==> src/rtl/serial_compare_ctrl_pkg.sv <==
// Shared types and constants for the serial nibble-by-nibble magnitude comparator.
package serial_compare_ctrl_pkg;

    localparam int NIBBLES_DEFAULT = 4;
    localparam int NIBBLE_W        = 4;

    typedef enum logic [1:0] {
        ST_IDLE = 2'd0,
        ST_RUN  = 2'd1,
        ST_DONE = 2'd2
    } state_e;

    // Digit index width, never narrower than one bit even for a single digit.
    function automatic int idx_width(input int nibbles);
        return (nibbles > 1) ? $clog2(nibbles) : 1;
    endfunction

endpackage

==> src/rtl/serial_compare_ctrl_nibble_cmp.sv <==
// Combinational unsigned comparison of one 4-bit digit pair.
module nibble_cmp
    import serial_compare_ctrl_pkg::*;
(
    input  logic [NIBBLE_W-1:0] a_i,
    input  logic [NIBBLE_W-1:0] b_i,
    output logic                lt_o,
    output logic                eq_o,
    output logic                gr_o
);

    assign lt_o = (a_i <  b_i);
    assign eq_o = (a_i == b_i);
    assign gr_o = (a_i >  b_i);

endmodule

==> src/rtl/serial_compare_ctrl.sv <==
// Serial unsigned comparator: walks the operands one nibble per cycle from the
// most significant digit and stops at the first differing digit.
module serial_compare_ctrl
    import serial_compare_ctrl_pkg::*;
#(
    parameter int NIBBLES = NIBBLES_DEFAULT
) (
    input  logic                    clk,
    input  logic                    rst_n,
    input  logic                    start,
    input  logic [4*NIBBLES-1:0]    a,
    input  logic [4*NIBBLES-1:0]    b,
    output logic                    busy,
    output logic                    done,
    output logic                    lt,
    output logic                    eq,
    output logic                    gr
);

    localparam int                IDX_W   = idx_width(NIBBLES);
    localparam int                OP_W    = NIBBLE_W * NIBBLES;
    localparam logic [IDX_W-1:0]  IDX_TOP = IDX_W'(NIBBLES - 1);

    state_e            state_q, state_d;
    logic [IDX_W-1:0]  idx_q,   idx_d;
    logic [OP_W-1:0]   a_q,     a_d;
    logic [OP_W-1:0]   b_q,     b_d;
    logic              lt_q,    lt_d;
    logic              eq_q,    eq_d;
    logic              gr_q,    gr_d;

    logic [NIBBLE_W-1:0] nib_a;
    logic [NIBBLE_W-1:0] nib_b;
    logic                nib_lt;
    logic                nib_eq;
    logic                nib_gr;

    assign nib_a = NIBBLE_W'(a_q >> (idx_q * NIBBLE_W));
    assign nib_b = NIBBLE_W'(b_q >> (idx_q * NIBBLE_W));

    nibble_cmp u_nibble_cmp (
        .a_i  (nib_a),
        .b_i  (nib_b),
        .lt_o (nib_lt),
        .eq_o (nib_eq),
        .gr_o (nib_gr)
    );

    always_comb begin
        // NOTE: every next-state signal gets its hold value first so no path leaves it unassigned (no latches).
        state_d = state_q;
        idx_d   = idx_q;
        a_d     = a_q;
        b_d     = b_q;
        lt_d    = lt_q;
        eq_d    = eq_q;
        gr_d    = gr_q;

        case (state_q)
            ST_IDLE: begin
                if (start) begin
                    a_d     = a;
                    b_d     = b;
                    idx_d   = IDX_TOP;
                    state_d = ST_RUN;
                end
            end
            ST_RUN: begin
                if (nib_gr) begin
                    {lt_d, eq_d, gr_d} = 3'b001;
                    state_d            = ST_DONE;
                end else if (nib_lt) begin
                    {lt_d, eq_d, gr_d} = 3'b100;
                    state_d            = ST_DONE;
                end else if (idx_q == '0) begin
                    {lt_d, eq_d, gr_d} = 3'b010;
                    state_d            = ST_DONE;
                end else begin
                    idx_d = idx_q - 1'b1;
                end
            end
            ST_DONE: begin
                state_d = ST_IDLE;
            end
            default: begin
                state_d = ST_IDLE;
            end
        endcase
    end

    // Status is decoded from the state register, so reset clears it without a clock edge.
    always_comb begin
        busy = (state_q != ST_IDLE);
        done = (state_q == ST_DONE);
    end

    assign lt = lt_q;
    assign eq = eq_q;
    assign gr = gr_q;

    // NOTE: async active-low reset in the sensitivity list; non-blocking assignments for all state.
    always_ff @(posedge clk or negedge rst_n) begin
        if (!rst_n) begin
            state_q <= ST_IDLE;
            idx_q   <= '0;
            a_q     <= '0;
            b_q     <= '0;
            lt_q    <= 1'b0;
            eq_q    <= 1'b0;
            gr_q    <= 1'b0;
        end else begin
            state_q <= state_d;
            idx_q   <= idx_d;
            a_q     <= a_d;
            b_q     <= b_d;
            lt_q    <= lt_d;
            eq_q    <= eq_d;
            gr_q    <= gr_d;
        end
    end

endmodule

==> config.mk <==
export PLATFORM = asap7
export DESIGN_NAME = serial_compare_ctrl
export DESIGN_NICKNAME = d
export VERILOG_FILES = /design/src/rtl/serial_compare_ctrl_pkg.sv /design/src/rtl/serial_compare_ctrl_nibble_cmp.sv /design/src/rtl/serial_compare_ctrl.sv
export SDC_FILE = /design/constraint.sdc
export NUM_CORES = 1
export LEC_CHECK = 0
export BUFFER_PORTS_ARGS = -buffer_cell BUFx2_ASAP7_75t_R
export CAP_MARGIN = 20
export CORE_MARGIN = 1.5
export CORE_UTILIZATION = 50
export CORNER = BC
export DETAILED_ROUTE_END_ITERATION = 6
export HOLD_SLACK_MARGIN = 12.0
export PLACE_DENSITY = 0.8
export SLEW_MARGIN = 5
export SYNTH_ARGS = -nofsm -noshare
export SYNTH_HDL_FRONTEND = slang
export SYNTH_HIERARCHICAL = 1
export SYNTH_MINIMUM_KEEP_SIZE = 0
export SYNTH_SLANG_ARGS = --single-unit
==> constraint.sdc <==
# times in ps, capacitances in fF
create_clock -name clk -period 275 [get_ports clk]
set_clock_uncertainty 20 [all_clocks]
set_input_delay 27.5 -clock clk [delete_from_list [all_inputs] [get_ports clk]]
set_output_delay 27.5 -clock clk [all_outputs]
set_load 5 [all_outputs]
==> asap7_excerpts/config.mk <==
# From asap7/config.mk (excerpt)
# The design's config.mk overrides what is set with ?=.
export DONT_USE_CELLS          = *x1p*_ASAP7* *xp*_ASAP7*
export DONT_USE_CELLS          += SDF* ICG*
export IO_PLACER_H             ?= M4
export IO_PLACER_V             ?= M5
export MIN_ROUTING_LAYER       ?= M2
export MIN_CLK_ROUTING_LAYER   ?= M4
export MAX_ROUTING_LAYER       ?= M7
==> asap7_excerpts/tech.lef <==
# From asap7/lef/asap7_tech_1x_201209.lef (excerpt)
LAYER M2
  TYPE ROUTING ;
  DIRECTION HORIZONTAL ;
  WIDTH 0.018 ;
  PITCH 0.045 0.036 ;
END M2
LAYER M3
  TYPE ROUTING ;
  DIRECTION VERTICAL ;
  PITCH 0.036 ;
  WIDTH 0.018 ;
END M3
LAYER M4
  TYPE ROUTING ;
  DIRECTION HORIZONTAL ;
  PITCH 0.048 ;
  WIDTH 0.024 ;
END M4
LAYER M5
  TYPE ROUTING ;
  DIRECTION VERTICAL ;
  PITCH 0.048 ;
  WIDTH 0.024 ;
END M5
LAYER M6
  TYPE ROUTING ;
  DIRECTION HORIZONTAL ;
  PITCH 0.064 ;
  WIDTH 0.032 ;
END M6
LAYER M7
  TYPE ROUTING ;
  DIRECTION VERTICAL ;
  PITCH 0.064 ;
  WIDTH 0.032 ;
  TYPE ROUTING ;
  DIRECTION VERTICAL ;
END M7
# From asap7/lef/asap7sc7p5t_28_R_1x_220121a.lef (excerpt)
SITE asap7sc7p5t
  CLASS CORE ;
  SIZE 0.054 BY 0.270 ;
END asap7sc7p5t
==> asap7_excerpts/setRC.tcl <==
# From asap7/setRC.tcl (excerpt)
# Resistance in kohm and capacitance in fF, per um of wire. Final timing uses extracted values instead.
set_layer_rc -layer M2 -resistance 4.62311E-02 -capacitance 1.84542E-01
set_layer_rc -layer M3 -resistance 3.63251E-02 -capacitance 1.53955E-01
set_layer_rc -layer M4 -resistance 2.03083E-02 -capacitance 1.89434E-01
set_layer_rc -layer M5 -resistance 1.93005E-02 -capacitance 1.71593E-01
set_layer_rc -layer M6 -resistance 1.18619E-02 -capacitance 1.76146E-01
set_layer_rc -layer M7 -resistance 1.25311E-02 -capacitance 1.47030E-01
set_wire_rc -signal -resistance 3.23151E-02 -capacitance 1.73323E-01
set_wire_rc -clock -resistance 5.13971E-02 -capacitance 1.44549E-01
==> asap7_excerpts/cells.lib <==
/* Excerpt of the cell library that the flow read, with its values unchanged. It holds, for a
   selection of cell families, the type with the most instances after synthesis of the first run.
   Some cells of the worst setup path after layout of the first run are included. Some of that
   path's arcs have their delay table, with only the index points near the path's slews and loads.
   Where several tables fit an arc's edges, the slowest sets its delay; tables that set no delay on
   this path are left out. The other tables are samples, cut to their first index points. All files
   have the units and conditions of the first. Everything else is left out. */
/* asap7/lib/NLDM/asap7sc7p5t_AO_RVT_FF_nldm_211120.lib.gz */
library (asap7sc7p5t_AO_RVT_FF_nldm_211120) {
  delay_model : table_lookup;
  capacitive_load_unit (1,ff);
  leakage_power_unit : "1pW";
  time_unit : "1ps";
  voltage_unit : "1V";
  input_threshold_pct_fall : 50;
  input_threshold_pct_rise : 50;
  nom_temperature : 0;
  nom_voltage : 0.77;
  output_threshold_pct_fall : 50;
  output_threshold_pct_rise : 50;
  slew_lower_threshold_pct_fall : 10;
  slew_lower_threshold_pct_rise : 10;
  slew_upper_threshold_pct_fall : 90;
  slew_upper_threshold_pct_rise : 90;
  operating_conditions (PVT_0P77V_0C) {
    process : 1;
    temperature : 0;
    voltage : 0.77;
  }
  lu_table_template (delay_template_7x7_x1) {
    variable_1 : input_net_transition;
    variable_2 : total_output_net_capacitance;
  }
  cell (AO21x1_ASAP7_75t_R) {
    area : 0.08748;
    leakage_power () {
      value : 82.0151;
    }
    pin (Y) {
      direction : output;
      function : "(A1 * A2) + (B)";
      max_capacitance : 46.08;
    }
    pin (A1) {
      direction : input;
      capacitance : 0.620008;
      rise_capacitance : 0.620008;
      fall_capacitance : 0.611597;
    }
    pin (A2) {
      direction : input;
      capacitance : 0.634173;
      rise_capacitance : 0.634173;
      fall_capacitance : 0.634001;
    }
    pin (B) {
      direction : input;
      capacitance : 0.634463;
      rise_capacitance : 0.626818;
      fall_capacitance : 0.634463;
    }
  }
  cell (AOI211x1_ASAP7_75t_R) {
    area : 0.17496;
    pin (Y) {
      direction : output;
      function : "(!A1 * !B * !C) + (!A2 * !B * !C)";
      max_capacitance : 46.08;
      timing () {
        related_pin : "C";
        timing_sense : negative_unate;
        timing_type : combinational;
        when : "(!A1 * A2 * !B)";
        cell_fall (delay_template_7x7_x1) {
          index_1 ("5, 10, 20, 40");
          index_2 ("0.72, 1.44, 2.88");
          values ( \
            "5.91974, 7.70586, 11.1809", \
            "7.34189, 9.24734, 12.6983", \
            "9.2565, 11.7514, 15.8443", \
            "11.756, 15.0769, 20.4649" \
          );
        }
      }
    }
    pin (A1) {
      direction : input;
      capacitance : 0.91577;
      rise_capacitance : 0.9071;
      fall_capacitance : 0.91577;
    }
    pin (A2) {
      direction : input;
      capacitance : 0.997;
      rise_capacitance : 0.981187;
      fall_capacitance : 0.997;
    }
    pin (B) {
      direction : input;
      capacitance : 0.975073;
      rise_capacitance : 0.958762;
      fall_capacitance : 0.975073;
    }
    pin (C) {
      direction : input;
      capacitance : 1.05968;
      rise_capacitance : 1.05968;
      fall_capacitance : 1.05803;
    }
  }
}
/* asap7/lib/NLDM/asap7sc7p5t_INVBUF_RVT_FF_nldm_220122.lib.gz */
library (asap7sc7p5t_INVBUF_RVT_FF_nldm_211120) {
  lu_table_template (delay_template_7x7_x1) {
    variable_1 : input_net_transition;
    variable_2 : total_output_net_capacitance;
  }
  cell (BUFx6f_ASAP7_75t_R) {
    area : 0.1458;
    pin (Y) {
      direction : output;
      function : "A";
      max_capacitance : 184.32;
      timing () {
        related_pin : "A";
        timing_sense : positive_unate;
        timing_type : combinational;
        cell_rise (delay_template_7x7_x1) {
          index_1 ("10, 20, 40, 80");
          index_2 ("11.52, 23.04");
          values ( \
            "17.3573, 22.7503", \
            "19.9247, 25.3504", \
            "23.5191, 28.9429", \
            "28.2278, 33.6601" \
          );
        }
      }
    }
    pin (A) {
      direction : input;
      capacitance : 1.33316;
      rise_capacitance : 1.33316;
      fall_capacitance : 1.32962;
    }
  }
  cell (INVx1_ASAP7_75t_R) {
    area : 0.04374;
    leakage_power () {
      value : 32.6162;
    }
    pin (Y) {
      direction : output;
      function : "!A";
      max_capacitance : 46.08;
    }
    pin (A) {
      direction : input;
      capacitance : 0.683716;
      rise_capacitance : 0.683678;
      fall_capacitance : 0.683716;
    }
  }
  cell (INVx3_ASAP7_75t_R) {
    area : 0.0729;
    pin (Y) {
      direction : output;
      function : "!A";
      max_capacitance : 92.16;
      timing () {
        related_pin : "A";
        timing_sense : negative_unate;
        timing_type : combinational;
        cell_rise (delay_template_7x7_x1) {
          index_1 ("10, 20");
          index_2 ("1.44, 2.88");
          values ( \
            "5.52383, 7.24391", \
            "7.22276, 9.47072" \
          );
        }
      }
    }
    pin (A) {
      direction : input;
      capacitance : 1.95945;
      rise_capacitance : 1.95867;
      fall_capacitance : 1.95945;
    }
  }
}
/* asap7/lib/NLDM/asap7sc7p5t_SIMPLE_RVT_FF_nldm_211120.lib.gz */
library (asap7sc7p5t_SIMPLE_RVT_FF_nldm_250407) {
  lu_table_template (delay_template_7x7) {
    variable_1 : input_net_transition;
    variable_2 : total_output_net_capacitance;
  }
  cell (MAJx2_ASAP7_75t_R) {
    area : 0.13122;
    pin (Y) {
      direction : output;
      function : "(A * B) + (A * C) + (B * C)";
      max_capacitance : 92.16;
      timing () {
        related_pin : "C";
        timing_sense : positive_unate;
        timing_type : combinational;
        when : "(A * !B)";
        cell_rise (delay_template_7x7) {
          index_1 ("5, 10, 20");
          index_2 ("1.44, 2.88");
          values ( \
            "17.1537, 19.7419", \
            "18.2485, 20.8352", \
            "20.1717, 22.7621" \
          );
        }
      }
    }
    pin (A) {
      direction : input;
      capacitance : 0.660089;
      rise_capacitance : 0.660089;
      fall_capacitance : 0.659783;
    }
    pin (B) {
      direction : input;
      capacitance : 1.2507;
      rise_capacitance : 1.23965;
      fall_capacitance : 1.2507;
    }
    pin (C) {
      direction : input;
      capacitance : 1.07706;
      rise_capacitance : 1.07451;
      fall_capacitance : 1.07706;
    }
  }
  cell (NAND2x1_ASAP7_75t_R) {
    area : 0.08748;
    pin (Y) {
      direction : output;
      function : "(!A) + (!B)";
      max_capacitance : 46.08;
      timing () {
        related_pin : "A";
        timing_sense : negative_unate;
        timing_type : combinational;
        cell_fall (delay_template_7x7) {
          index_1 ("5, 10, 20");
          index_2 ("0.72, 1.44");
          values ( \
            "5.66927, 7.16922", \
            "6.52672, 8.19198", \
            "7.63134, 9.55224" \
          );
        }
      }
    }
    pin (A) {
      direction : input;
      capacitance : 1.07898;
      rise_capacitance : 1.07898;
      fall_capacitance : 1.04531;
    }
    pin (B) {
      direction : input;
      capacitance : 1.08055;
      rise_capacitance : 1.07894;
      fall_capacitance : 1.08055;
    }
  }
  cell (NOR2x1_ASAP7_75t_R) {
    area : 0.08748;
    cell_leakage_power : 45.8729;
    leakage_power () {
      value : 45.8729;
    }
    pin (Y) {
      direction : output;
      function : "(!A * !B)";
      max_capacitance : 46.08;
    }
    pin (A) {
      direction : input;
      capacitance : 1.08944;
      rise_capacitance : 1.05275;
      fall_capacitance : 1.08944;
    }
    pin (B) {
      direction : input;
      capacitance : 1.10419;
      rise_capacitance : 1.10419;
      fall_capacitance : 1.10223;
    }
  }
  cell (OR3x2_ASAP7_75t_R) {
    area : 0.10206;
    pin (Y) {
      direction : output;
      function : "(A) + (B) + (C)";
      max_capacitance : 92.16;
      timing () {
        related_pin : "A";
        timing_sense : positive_unate;
        timing_type : combinational;
        cell_fall (delay_template_7x7) {
          index_1 ("20, 40");
          index_2 ("2.88, 5.76");
          values ( \
            "29.7121, 34.4338", \
            "35.246, 39.9826" \
          );
        }
      }
    }
    pin (A) {
      direction : input;
      capacitance : 0.654571;
      rise_capacitance : 0.654571;
      fall_capacitance : 0.653536;
    }
    pin (B) {
      direction : input;
      capacitance : 0.613134;
      rise_capacitance : 0.601292;
      fall_capacitance : 0.613134;
    }
    pin (C) {
      direction : input;
      capacitance : 0.643408;
      rise_capacitance : 0.630368;
      fall_capacitance : 0.643408;
    }
  }
}
/* asap7/lib/NLDM/asap7sc7p5t_SEQ_RVT_FF_nldm_220123.lib */
library (asap7sc7p5t_SEQ_RVT_FF_nldm_220123) {
  power_lut_template (passive_power_template_7x1) {
    variable_1 : input_transition_time;
  }
  cell (DFFASRHQNx1_ASAP7_75t_R) {
    area : 0.37908;
    leakage_power () {
      value : 190.671;
    }
    pin (QN) {
      direction : output;
      function : "IQN";
      max_capacitance : 46.08;
    }
    pin (CLK) {
      direction : input;
      capacitance : 0.503152;
      rise_capacitance : 0.503152;
      fall_capacitance : 0.502958;
      internal_power () {
        when : "(!D * !RESETN * !SETN * !QN)";
        rise_power (passive_power_template_7x1) {
          index_1 ("5, 10");
          values ( \
            "0.3345, 0.32966" \
          );
        }
      }
    }
    pin (D) {
      direction : input;
      capacitance : 0.623429;
      rise_capacitance : 0.623429;
      fall_capacitance : 0.620511;
    }
    pin (RESETN) {
      direction : input;
      capacitance : 0.802909;
      rise_capacitance : 0.802909;
      fall_capacitance : 0.800303;
    }
    pin (SETN) {
      direction : input;
      capacitance : 1.16446;
      rise_capacitance : 1.16211;
      fall_capacitance : 1.16446;
    }
    ff (IQN,IQNN) {
      clear : "!SETN";
      clocked_on : "CLK";
      next_state : "!D";
      preset : "!RESETN";
    }
  }
}
### The excerpt's cells in the synthesized netlist of the first run

Instances and area
* AO21x1: count 40, total area 3.499 sq um
* DFFASRHQNx1: count 39, total area 14.784 sq um
* NOR2x1: count 32, total area 2.799 sq um
* INVx1: count 18, total area 0.787 sq um
* NAND2x1: count 10, total area 0.875 sq um
* BUFx6f: count 5, total area 0.729 sq um
* MAJx2: count 3, total area 0.394 sq um
* AOI211x1: count 1, total area 0.175 sq um
* OR3x2: count 1, total area 0.102 sq um
* INVx3: count 1, total area 0.073 sq um
* other types (21): count 59, total area 6.196 sq um
* total: count 209, total area 30.414 sq um

### Cell delays on the worst setup path of the routed design of the first run

With extracted wires. A load is pins plus wire; the timer also models wire resistance, so a delay can differ from the table's value at that load.

* path type: reg2reg
* launch clock arrival: 38.3 ps

Arcs
* DFFASRHQNx1: timing arc CLK -> QN, edges rise -> rise, input wire delay 0.0 ps, input slew 26.2 ps, output load 3.66 fF, cell delay 54.3 ps
* BUFx6f: timing arc A -> Y, edges rise -> rise, input wire delay 0.2 ps, input slew 32.6 ps, output load 11.60 fF, cell delay 21.3 ps
* NAND2x1: timing arc A -> Y, edges rise -> fall, input wire delay 1.8 ps, input slew 17.3 ps, output load 0.49 fF, cell delay 6.7 ps
* OA211x2: timing arc B -> Y, edges fall -> fall, input wire delay 0.0 ps, input slew 9.0 ps, output load 0.67 fF, cell delay 25.3 ps
* AO21x1: timing arc B -> Y, edges fall -> fall, input wire delay 0.0 ps, input slew 9.2 ps, output load 0.72 fF, cell delay 15.9 ps
* INVx1: timing arc A -> Y, edges fall -> rise, input wire delay 0.1 ps, input slew 7.3 ps, output load 1.34 fF, cell delay 7.6 ps
* AND2x2: timing arc A -> Y, edges rise -> rise, input wire delay 0.1 ps, input slew 10.3 ps, output load 1.17 fF, cell delay 15.2 ps
* MAJx2: timing arc C -> Y, edges rise -> rise, input wire delay 0.1 ps, input slew 7.6 ps, output load 0.79 fF, cell delay 16.5 ps
* AO21x2: timing arc A2 -> Y, edges rise -> rise, input wire delay 0.1 ps, input slew 7.2 ps, output load 2.73 fF, cell delay 17.9 ps
* AOI211x1: timing arc C -> Y, edges rise -> fall, input wire delay 0.2 ps, input slew 12.3 ps, output load 2.10 fF, cell delay 11.4 ps
* OR3x2: timing arc A -> Y, edges fall -> fall, input wire delay 0.1 ps, input slew 29.0 ps, output load 3.78 fF, cell delay 33.6 ps
* INVx3: timing arc A -> Y, edges fall -> rise, input wire delay 0.1 ps, input slew 17.0 ps, output load 1.45 fF, cell delay 6.7 ps
* OA21x2: timing arc A2 -> Y, edges rise -> rise, input wire delay 0.1 ps, input slew 7.6 ps, output load 0.70 fF, cell delay 14.6 ps

* arrival: 288.3 ps
* data required time: 284.2 ps
* slack: -4.1 ps

==> summary.txt, run 1 <==
Outcome
  – Status: finished with violations
  – Failing checks: negative setup slack

GRT
  – Total track usage: 0.07331
  – Vias in the first global route: ~2500
  – Gr ovfl total: 0
  – Pin count of the biggest net entering global routing: 45
  – First-pass GRT wire length: roughly 1.1 mm

Critical path
  – Worst Path Required: 284 ps
  – Critical Path Fanout Max: 14
  – Worst Setup Start Kind: flop
  – R2r setup slk: -4 ps
  – WP data arrival: about 290 ps
  – CP Capture Type: flop
  – Worst r2r path cells: 12
  – Reg-to-Reg Start: idx_q[0]$_DFFE_PN0P_
  – Critical path type: reg2reg
  – RR Endpoint: gr$_DFFE_PN0P_

Clocking
  – H-tree depth: 2
  – CTS sink cnt: 39
  – CTS tree: built
  – Clock slew at reported path FFs: roughly 28 ps
  – Max Root-Sink Buffers: 2
  – CTS Root Cell: BUFx2
  – Worst skew pair latency: between 30 and 40 ps
  – CTS Buf Count: 5

Place
  – Post-DP HPWL: roughly 390 um
  – Gpl congestion: 0.5326
  – Port bufs: 39
  – Placed cell count: around 330

Routing
  – DRT antenna net count: 0
  – M3 WL: 331 um
  – Initial DRC Count: 80
  – DR WL/cell: approximately 1.4 um
  – DRC: 0
  – Post-Route WL: roughly 640 um
  – DRT Pass-1 Iters: 2
  – Via count: 2472
  – Post-route M2 wirelength: 227 um
  – Number of vias per cell: between 5 and 6
  – M4 WL: 61 um

Die
  – Core Region: 58.38 um^2
  – DIE HEIGHT: between 10 and 15 um
  – Initial core utilization: 0.5147
  – Die X: between 10 and 15 um
  – Die area: roughly 120 um^2
  – Row Count: 28
  – Num ports: 40

Finish
  – Final design utilization: 0.7520
  – Non-filler cells, final: around 440
  – Syn-to-layout area delta: 46.10%
  – Fillers: approximately 280
  – Share of cells above drive strength 1: 0.5013
  – Final net count: 421
  – Ant. Diodes: 0

Run
  – Max Cap Viol: 0

STA
  – Peak Freq: 3583 MHz
  – Worst-Margin Slew: about 140 ps
  – Fin. max-slew vios: 0
  – RSZ-0062 raised after global routing: true
  – Post-route minimum period: around 280 ps
  – Slew headroom: 0.5746
  – Setup TNS: -4.806 ps
  – Tcrit/Tclk final: 1.015
  – # setup viols final: 2
  – Endpoints failing hold: 0
  – Setup ws final: -4.120 ps

Min path
  – HP Class: in2reg
  – Worst Hold Launch: b[5]
  – Worst hold path depth: 5
  – Hold endpoint: b_q[5]$_DFFE_PN0P_

Power
  – VDD IR max: ~0.0083 V
  – Pwr per Cell Area: 34960 nW/um^2
  – Leak: 21.26 nW
  – Final Power: ~1.5 mW

Synth
  – Yosys warnings: 33
  – Avg Cell Area, Syn: between 0.1 and 0.15 um^2
  – Post-synthesis instance area: 30.05 um^2
  – Synthesized instance count: ~210
-- worst max-delay path by stage --
| stage | end | cells past startpoint | start | slack, ps |
|---|---|---|---|---|
| 6_report | gr$_DFFE_PN0P_ | 12 | idx_q[0]$_DFFE_PN0P_ | -4 |
| 5_1_grt | gr$_DFFE_PN0P_ | 12 | idx_q[0]$_DFFE_PN0P_ | -11 |
| 4_1_cts | gr$_DFFE_PN0P_ | 12 | idx_q[0]$_DFFE_PN0P_ | -2 |
| 2_1_floorplan | gr$_DFFE_PN0P_ | 13 | idx_q[0]$_DFFE_PN0P_ | -0.4 |
| 3_5_place_dp | gr$_DFFE_PN0P_ | 12 | idx_q[0]$_DFFE_PN0P_ | -1 |
| 3_3_place_gp | gr$_DFFE_PN0P_ | 12 | idx_q[0]$_DFFE_PN0P_ | 3 |
-- critical path, stage by stage, from the launching register on --
cell and delay [ps]:
DFFASRHQNx1 54, BUFx6f 21, NAND2x1 7, OA211x2 25, AO21x1 16, INVx1 8, AND2x2 15, MAJx2 17
AO21x2 18, AOI211x1 11, OR3x2 34, INVx3 7, OA21x2 15
-- layout make-up --
cell class,instances,area (um^2),area share
timing repair buffer,147,10.99,0.2504
tap,56,1.633,0.03720
sequential,39,14.78,0.3368
tie,39,1.706,0.03886
clock buffer,7,0.7727,0.01760
multi-input combinational,133,12.93,0.2946
inverter,21,1.006,0.02292
clock inverter,1,0.07290,0.001661
-- cell usage in the layout (no fill, tap or decap) --
master         n
AND2x2         4
AND2x4         1
AND3x1         1
AND3x4         1
AO21x1        39
AO21x2         2
AO32x1         1
AOI211x1       1
AOI21x1        1
AOI22x1        1
BUFx12         1
BUFx2        145
BUFx3          4
BUFx6f         3
BUFx8          1
DFFASRHQNx1   39
INVx1         17
INVx2          2
INVx3          3
MAJx2          3
NAND2x1        9
NOR2x1        32
OA211x2        8
OA21x2         3
OAI21x1        8
OR2x2         12
OR3x2          1
OR4x1          2
OR5x1          1
TIEHIx1       39
XNOR2x1        2
-- registers in the layout (all words and copies together), names as in the netlist --
| register | count |
|---|---|
| gr | 1 |
| eq | 1 |
| a_q | 16 |
| state_q | 2 |
| idx_q | 2 |
| b_q | 16 |
| lt | 1 |
-- metal layers --
metal / GRT usage / share of wire / vias to the layer above
M1: - / - / 990
M2: 0.1509 / 0.35 / 1314
M3: 0.1573 / 0.52 / 149
M4: 0.02816 / 0.095 / 19
M5: 0.01919 / 0.033 / 0
M6: 0 / 0 / 0
M7: 0 / 0 / -
-- where the power goes --
| part | total [mW] | internal, mW | switching (mW) |
|---|---|---|---|
| Combinational | 0.936 | 0.524 | 0.412 |
| Sequential | 0.459 | 0.364 | 0.0947 |
| Clock | 0.140 | 0.0676 | 0.0726 |
| Total | 1.53 | 0.955 | 0.580 |
-- per-stage QoR --
step	setup WS [ps]	area (um^2)	hold WS (ps)
after global placement	2.845	35.53	20.99
after detailed placement	-1.124	35.53	20.77
after CTS	-1.963	43.55	12.07
final	-4.120	43.90	13.14
after global routing	-10.55	43.90	12.02
after floorplan	-0.4293	31.87	-9.404
-- what timing repair did --
item / in CTS / in global routing
setup buffers: 0 / 1
gates resized for setup: 1 / 2
pin swaps: 1 / 4
hold buffers: 98 / 2
cloned: 0 / 1
endpoints found under the hold margin: 71 / 10
endpoints found under the setup margin: 1 / 6
(Power assumes the default switching activity.)
==> run 2, diff against run 1 <==
Settings changed: PLACE_DENSITY 0.8 to 0.77, RECOVER_POWER from default to 25.
Clock period 275 ps to 358 ps, I/O delays scaled along.
==> run 2 against run 1 <==
Compared with the run above:
- the run now ends clean
- highest routed layer unchanged
- via count grew 0.20%
- non-clock buffer count is 5 lower
- final cell count shrank 1.1%
- clock power shrank 23%
- critical endpoint unchanged
- maximum frequency down 6.3%
- total power shrank 26%
- critical path depth is the same
- sequential power decreased by 24%
- worst setup slack better by 64 ps
==> summary.txt, run 2 (synthesis results as in run 1) <==
STA
  – Endpoints failing hold: 0 (unchanged)
  – Peak Freq: 3355 MHz (-6.3%)
  – Worst-Margin Slew: 166.5 ps (+30.36 ps)
  – # setup viols final: 0 (-2)
  – RSZ-0062 raised after global routing: false
  – Fin. max-slew vios: 0 (unchanged)
  – Slew headroom: 0.4798 (-0.09489)
  – Setup TNS: 0 ps (+4.806 ps)
  – Tcrit/Tclk final: 0.8325 (-0.1825)
  – Post-route minimum period: 298.0 ps (+18.91 ps)

Critical path
  – Cell with the largest stage delay on the worst path: DFFASRHQNx1
  – Worst Setup Start Kind: flop
  – Ordered list of cells on the worst path: BUFx3 -> INVx2 -> OAI21x1 -> AO21x1 -> INVx2 -> AND2x2 -> MAJx2 -> AOI21x1 -> AOI211x1 -> OR3x2 -> INVx3 -> OA21x2
  – Critical path type: reg2reg
  – WP data arrival: 305 ps (+17 ps)
  – CP Capture Type: flop
  – Most used cell, CP: INVx2
  – Worst Path Required: 365 ps (+81 ps)
  – Critical Path Fanout Max: 27 (+13)
  – Max incr delay on CP: 43 ps (-12 ps)

Min path
  – HP Class: in2async

Die
  – Row Count: 28 (unchanged)
  – Die area: 115.6 um^2 (unchanged)
  – Initial core utilization: 0.5147 (unchanged)
  – DIE HEIGHT: 10.75 um (unchanged)
  – Num ports: 40 (unchanged)
  – Die X: 10.75 um (unchanged)
  – Core Region: 58.38 um^2 (unchanged)

Clocking
  – CTS sink cnt: 39 (unchanged)
  – Post-CTS Setup Inserts: 0 (unchanged)
  – Resize count post-CTS: 0 (-1)
  – H-tree depth: 2 (unchanged)
  – CTS Buf Count: 5 (unchanged)
  – Worst skew pair latency: 40 ps (about the same)
  – CTS Root Cell: BUFx2
  – CTS tree: built
  – Max Root-Sink Buffers: 2 (unchanged)
  – Clock slew at reported path FFs: 27 ps (about the same)

Finish
  – Final net count: 416 (-1.2%)
  – Share of cells above drive strength 1: 0.4895 (-0.01176)
  – Largest regs: a_q (16), b_q (16)
  – Most frequent cells in the layout: 145 x BUFx2, 40 x AO21x1, 39 x DFFASRHQNx1, 39 x TIEHIx1, 32 x NOR2x1
  – Ant. Diodes: 0 (unchanged)
  – Commonest non-fill, non-tap cell in the layout: BUFx2
  – Syn-to-layout area delta: 43.91%

Routing
  – M4 WL: 63 um (+3.3%)
  – DRT antenna net count: 0 (unchanged)
  – DRC: 0 (unchanged)
  – Number of vias per cell: 5.655 (+1.3%)
  – Post-route M2 wirelength: 216 um (-4.8%)
  – Via count: 2477 (+0.20%)
  – DR WL/cell: 1.411 um (-2.6%)
  – Initial DRC Count: 50 (-38%)
  – M3 WL: 313 um (-5.4%)
  – Post-Route WL: 618 um (-3.7%)
  – DRT Pass-1 Iters: 3 (+1)

Outcome
  – Status: finished, final reports clean

Run
  – Max Cap Viol: 0 (unchanged)

GRT
  – Vias in the first global route: 2345 (-5.9%)
  – Pin count of the biggest net entering global routing: 68 (+51%)
  – Total track usage: 0.06934 (-0.003968)
  – Gr ovfl total: 0 (unchanged)
  – First-pass GRT wire length: 1.017 mm (-7.6%)

Place
  – Gpl congestion: 0.5427 (+1.9%)
  – Post-DP HPWL: 374.7 um (-3.4%)
  – Port bufs: 39 (unchanged)

Power
  – Leak: 20.60 nW (-3.1%)
  – Final Power: 1.138 mW (-26%)
  – VDD IR max: 0.006433 V (-23%)
  – Pwr per Cell Area: 26310 nW/um^2 (-25%)
[run 2: cell types whose count changed in the layout (fill, tap and decap cells not counted), sizes merged]
cell  delta
BUF      -5
[run 2: area by class of cell]
| class | count | area (um^2) |
|---|---|---|
| Fill cell | 324 | 15.13 |
| Sequential cell | 39 | 14.78 |
| Multi-Input combinational cell | 133 | 12.92 |
| Timing Repair Buffer | 142 | 10.38 |
| Tie cell | 39 | 1.706 |
| Tap cell | 56 | 1.633 |
| Inverter | 21 | 0.9769 |
| Clock buffer | 7 | 0.7727 |
| Clock inverter | 1 | 0.07290 |
[run 2: worst paths after layout]
path	to	slack (ps)	depth (start not counted)	start
min reg2reg	eq$_DFFE_PN0P_	21	1	eq$_DFFE_PN0P_
max reg2reg	gr$_DFFE_PN0P_	60	12	idx_q[0]$_DFFE_PN0P_
max in group asynchronous	a_q[15]$_DFFE_PN0P_	253	5	rst_n
max	gr$_DFFE_PN0P_	60	12	idx_q[0]$_DFFE_PN0P_
min	a_q[9]$_DFFE_PN0P_	15	5	rst_n
min in group clk	eq$_DFFE_PN0P_	21	1	eq$_DFFE_PN0P_
[run 2: timing repair]
action / CTS / global route
setup endpoints to repair: 0 / 0
endpoints found under the hold margin: 71 / 0
hold buffers: 101 / 0
[run 2: metrics by stage]
stage / instances / hold WS, ps / utilization / cell area [um^2] / worst slack, ps
after floorplan: 244 / -1.104 / - / 31.71 / 73.15
after global placement: 329 / 21.44 / 0.6002 / 35.04 / 68.89
after detailed placement: 329 / 21.40 / 0.6002 / 35.04 / 65.06
after CTS: 438 / 14.91 / 0.7408 / 43.24 / 60.82
after global routing: 438 / 15.27 / 0.7408 / 43.24 / 51.03
final: 438 / 14.77 / 0.7408 / 43.24 / 59.97
[run 2: report_power, final]
part           total [mW]  switching [mW]  internal (mW)
Combinational       0.680           0.305          0.374
Sequential          0.351          0.0711          0.280
Clock               0.108          0.0557         0.0519
Total                1.14           0.432          0.706
[run 2: worst max-delay path, delay by kind of cell (launching register included)]
kind | cells | cell delay [ps]
AOI/OAI and AO/OA | 5 | 77
adders and majority gates | 1 | 21
buffers and inverters | 4 | 73
DFF | 1 | 43
and+or+nand+nor | 2 | 48
[run 2: layer usage]
layer | share of wire | track usage
M7 | 0 | 0
M6 | 0 | 0
M5 | 0.039 | 0.02435
M4 | 0.10 | 0.02602
M3 | 0.51 | 0.1447
M2 | 0.35 | 0.1425
==> run 3, diff against run 2 <==
Clock period 358 ps to 282 ps, I/O delays scaled along.
==> run 3 against run 2 <==
Compared with the run above:
- critical path depth down 1
- via count shrank 1.5%
- hold slack worse by 8.2 ps
- sequential power rose by 28%
- sequential share of layout area decreased by 0.18 points
- largest power group unchanged
- the run now ends with negative setup slack unresolved
==> summary.txt, run 3 (synthesis results as in run 1) <==
Outcome
  – Status: finished with violations
  – Failing checks: negative setup slack

Clocking
  – Worst skew pair latency: 39 ps (about the same)
  – CTS sink cnt: 39 (unchanged)
  – Max Root-Sink Buffers: 2 (unchanged)
  – Post-CTS Setup Inserts: 0 (unchanged)
  – Clock slew at reported path FFs: 25 ps (-2 ps)
  – H-tree depth: 2 (unchanged)
  – CTS Buf Count: 5 (unchanged)
  – Resize count post-CTS: 0 (unchanged)
  – CTS tree: built
  – CTS Root Cell: BUFx2

Finish
  – Commonest non-fill, non-tap cell in the layout: BUFx2
  – Multi-input logic area: 12.92 um^2 (unchanged)
  – Ant. Diodes: 0 (unchanged)
  – Largest regs: a_q (16), b_q (16)
  – Final design utilization: 0.7448 (+0.003996)
  – Share of cells above drive strength 1: 0.4948 (+0.005263)
  – Most frequent cells in the layout: 143 x BUFx2, 40 x AO21x1, 39 x DFFASRHQNx1, 39 x TIEHIx1, 32 x NOR2x1
  – Fillers: 318 (-1.9%)
  – Syn-to-layout area delta: 44.69%
  – Final net count: 418 (+0.48%)
  – Register area: 14.78 um^2 (unchanged)

Die
  – Die area: 115.6 um^2 (unchanged)
  – DIE HEIGHT: 10.75 um (unchanged)
  – Die X: 10.75 um (unchanged)
  – Num ports: 40 (unchanged)
  – Core Region: 58.38 um^2 (unchanged)
  – Initial core utilization: 0.5147 (unchanged)
  – Row Count: 28 (unchanged)

Place
  – Gpl congestion: 0.5231 (-3.6%)
  – Port bufs: 39 (unchanged)
  – Post-DP HPWL: 398.6 um (+6.4%)

Routing
  – Post-route M2 wirelength: 215 um (-0.46%)
  – M4 WL: 54 um (-14%)
  – Number of vias per cell: 5.543 (-2.0%)
  – DRT Pass-1 Iters: 3 (unchanged)
  – DRC: 0 (unchanged)
  – Post-Route WL: 619 um (+0.16%)
  – DR WL/cell: 1.407 um (-0.29%)
  – M3 WL: 319 um (+1.9%)
  – DRT antenna net count: 0 (unchanged)
  – Initial DRC Count: 58 (+16%)
  – Via count: 2439 (-1.5%)

STA
  – Peak Freq: 3475 MHz (+3.6%)
  – RSZ-0062 raised after global routing: true
  – # setup viols final: 4 (+4)
  – Slew headroom: 0.5441 (+0.06437)
  – Tcrit/Tclk final: 1.020 (+0.1879)
  – Fin. max-slew vios: 0 (unchanged)
  – Setup ws final: -5.747 ps (-65.72 ps)
  – Endpoints failing hold: 0 (unchanged)
  – Worst-Margin Slew: 145.9 ps (-20.60 ps)
  – Post-route minimum period: 287.7 ps (-10.28 ps)

GRT
  – Vias in the first global route: 2458 (+4.8%)
  – First-pass GRT wire length: 1.048 mm (+3.0%)
  – GR Util M4: 0.02567 (-0.0003565)
  – Grt M2 use: 0.1436 (+0.001027)
  – Gr ovfl total: 0 (unchanged)
  – Total track usage: 0.07031 (+0.0009756)
  – GRT busiest layer: M3
  – Pin count of the biggest net entering global routing: 46 (-32%)
  – M3 Usage GRT: 0.1486 (+0.003823)

Min path
  – HP Class: in2async

Power
  – Final Power: 1.474 mW (+30%)
  – Pwr per Cell Area: 33910 nW/um^2 (+29%)
  – VDD IR max: 0.008195 V (+27%)
  – Leak: 20.85 nW (+1.2%)

Run
  – Max Cap Viol: 0 (unchanged)

Critical path
  – Critical path type: reg2reg
  – WP data arrival: 294 ps (-11 ps)
  – CP Capture Type: flop
  – Worst Setup Start Kind: flop
  – Worst Path Required: 288 ps (-77 ps)
  – R2r setup slk: -6 ps (-66 ps)
  – Critical Path Fanout Max: 12 (-56%)
[run 3: metrics by stage]
stage	worst slack, ps	cell area, um^2	hold slack, ps	TNS [ps]	cells
after floorplan	1.256	31.74	-8.704	0	244
after global placement	3.831	35.55	21.60	0	334
after detailed placement	0.4159	35.55	21.66	0	334
after CTS	-3.263	43.48	13.68	-6.138	440
after global routing	-11.95	43.48	14.46	-45.03	440
final	-5.747	43.48	6.520	-13.31	440
[run 3: per-layer routing]
layer  vias up  share of wire
M1         984              -
M2        1320           0.35
M3         114           0.52
M4          21          0.087
M5           0          0.047
M6           0              0
M7           -              0
[run 3: worst paths after layout]
path / start / end / cells after the start
max reg2reg: idx_q[0]$_DFFE_PN0P_ / gr$_DFFE_PN0P_ / 11
min reg2reg: eq$_DFFE_PN0P_ / eq$_DFFE_PN0P_ / 1
max in group asynchronous: rst_n / lt$_DFFE_PN0P_ / 3
max: idx_q[0]$_DFFE_PN0P_ / gr$_DFFE_PN0P_ / 11
min: rst_n / gr$_DFFE_PN0P_ / 3
min in group clk: a[10] / a_q[10]$_DFFE_PN0P_ / 5
[run 3: critical path: stages, from the launching register on]
cell and delay, ps:
DFFASRHQNx1 54, BUFx3 26, NAND2x1 7, OA211x2 25, AO21x1 20, AND2x2 18
MAJx2 21, AOI21x1 12, AOI211x1 14, OR3x2 33, INVx3 7, OA21x2 15
[run 3: power by group]
part,internal [mW],switching [mW]
clock,0.0603,0.0667
combinational,0.505,0.395
sequential,0.355,0.0928
[run 3: final cells by class]
cell class | instances | area share
Sequential cell | 39 | 0.3400
Multi-Input combinational cell | 133 | 0.2971
Timing Repair Buffer | 144 | 0.2451
Tie cell | 39 | 0.03924
Tap cell | 56 | 0.03756
Inverter | 21 | 0.02280
Clock buffer | 8 | 0.01811
[run 3: what timing repair did]
item                                    4_1_cts  5_1_grt
hold buffers                                 98        0
endpoints found under the setup margin        3        6
endpoints found under the hold margin        71        0
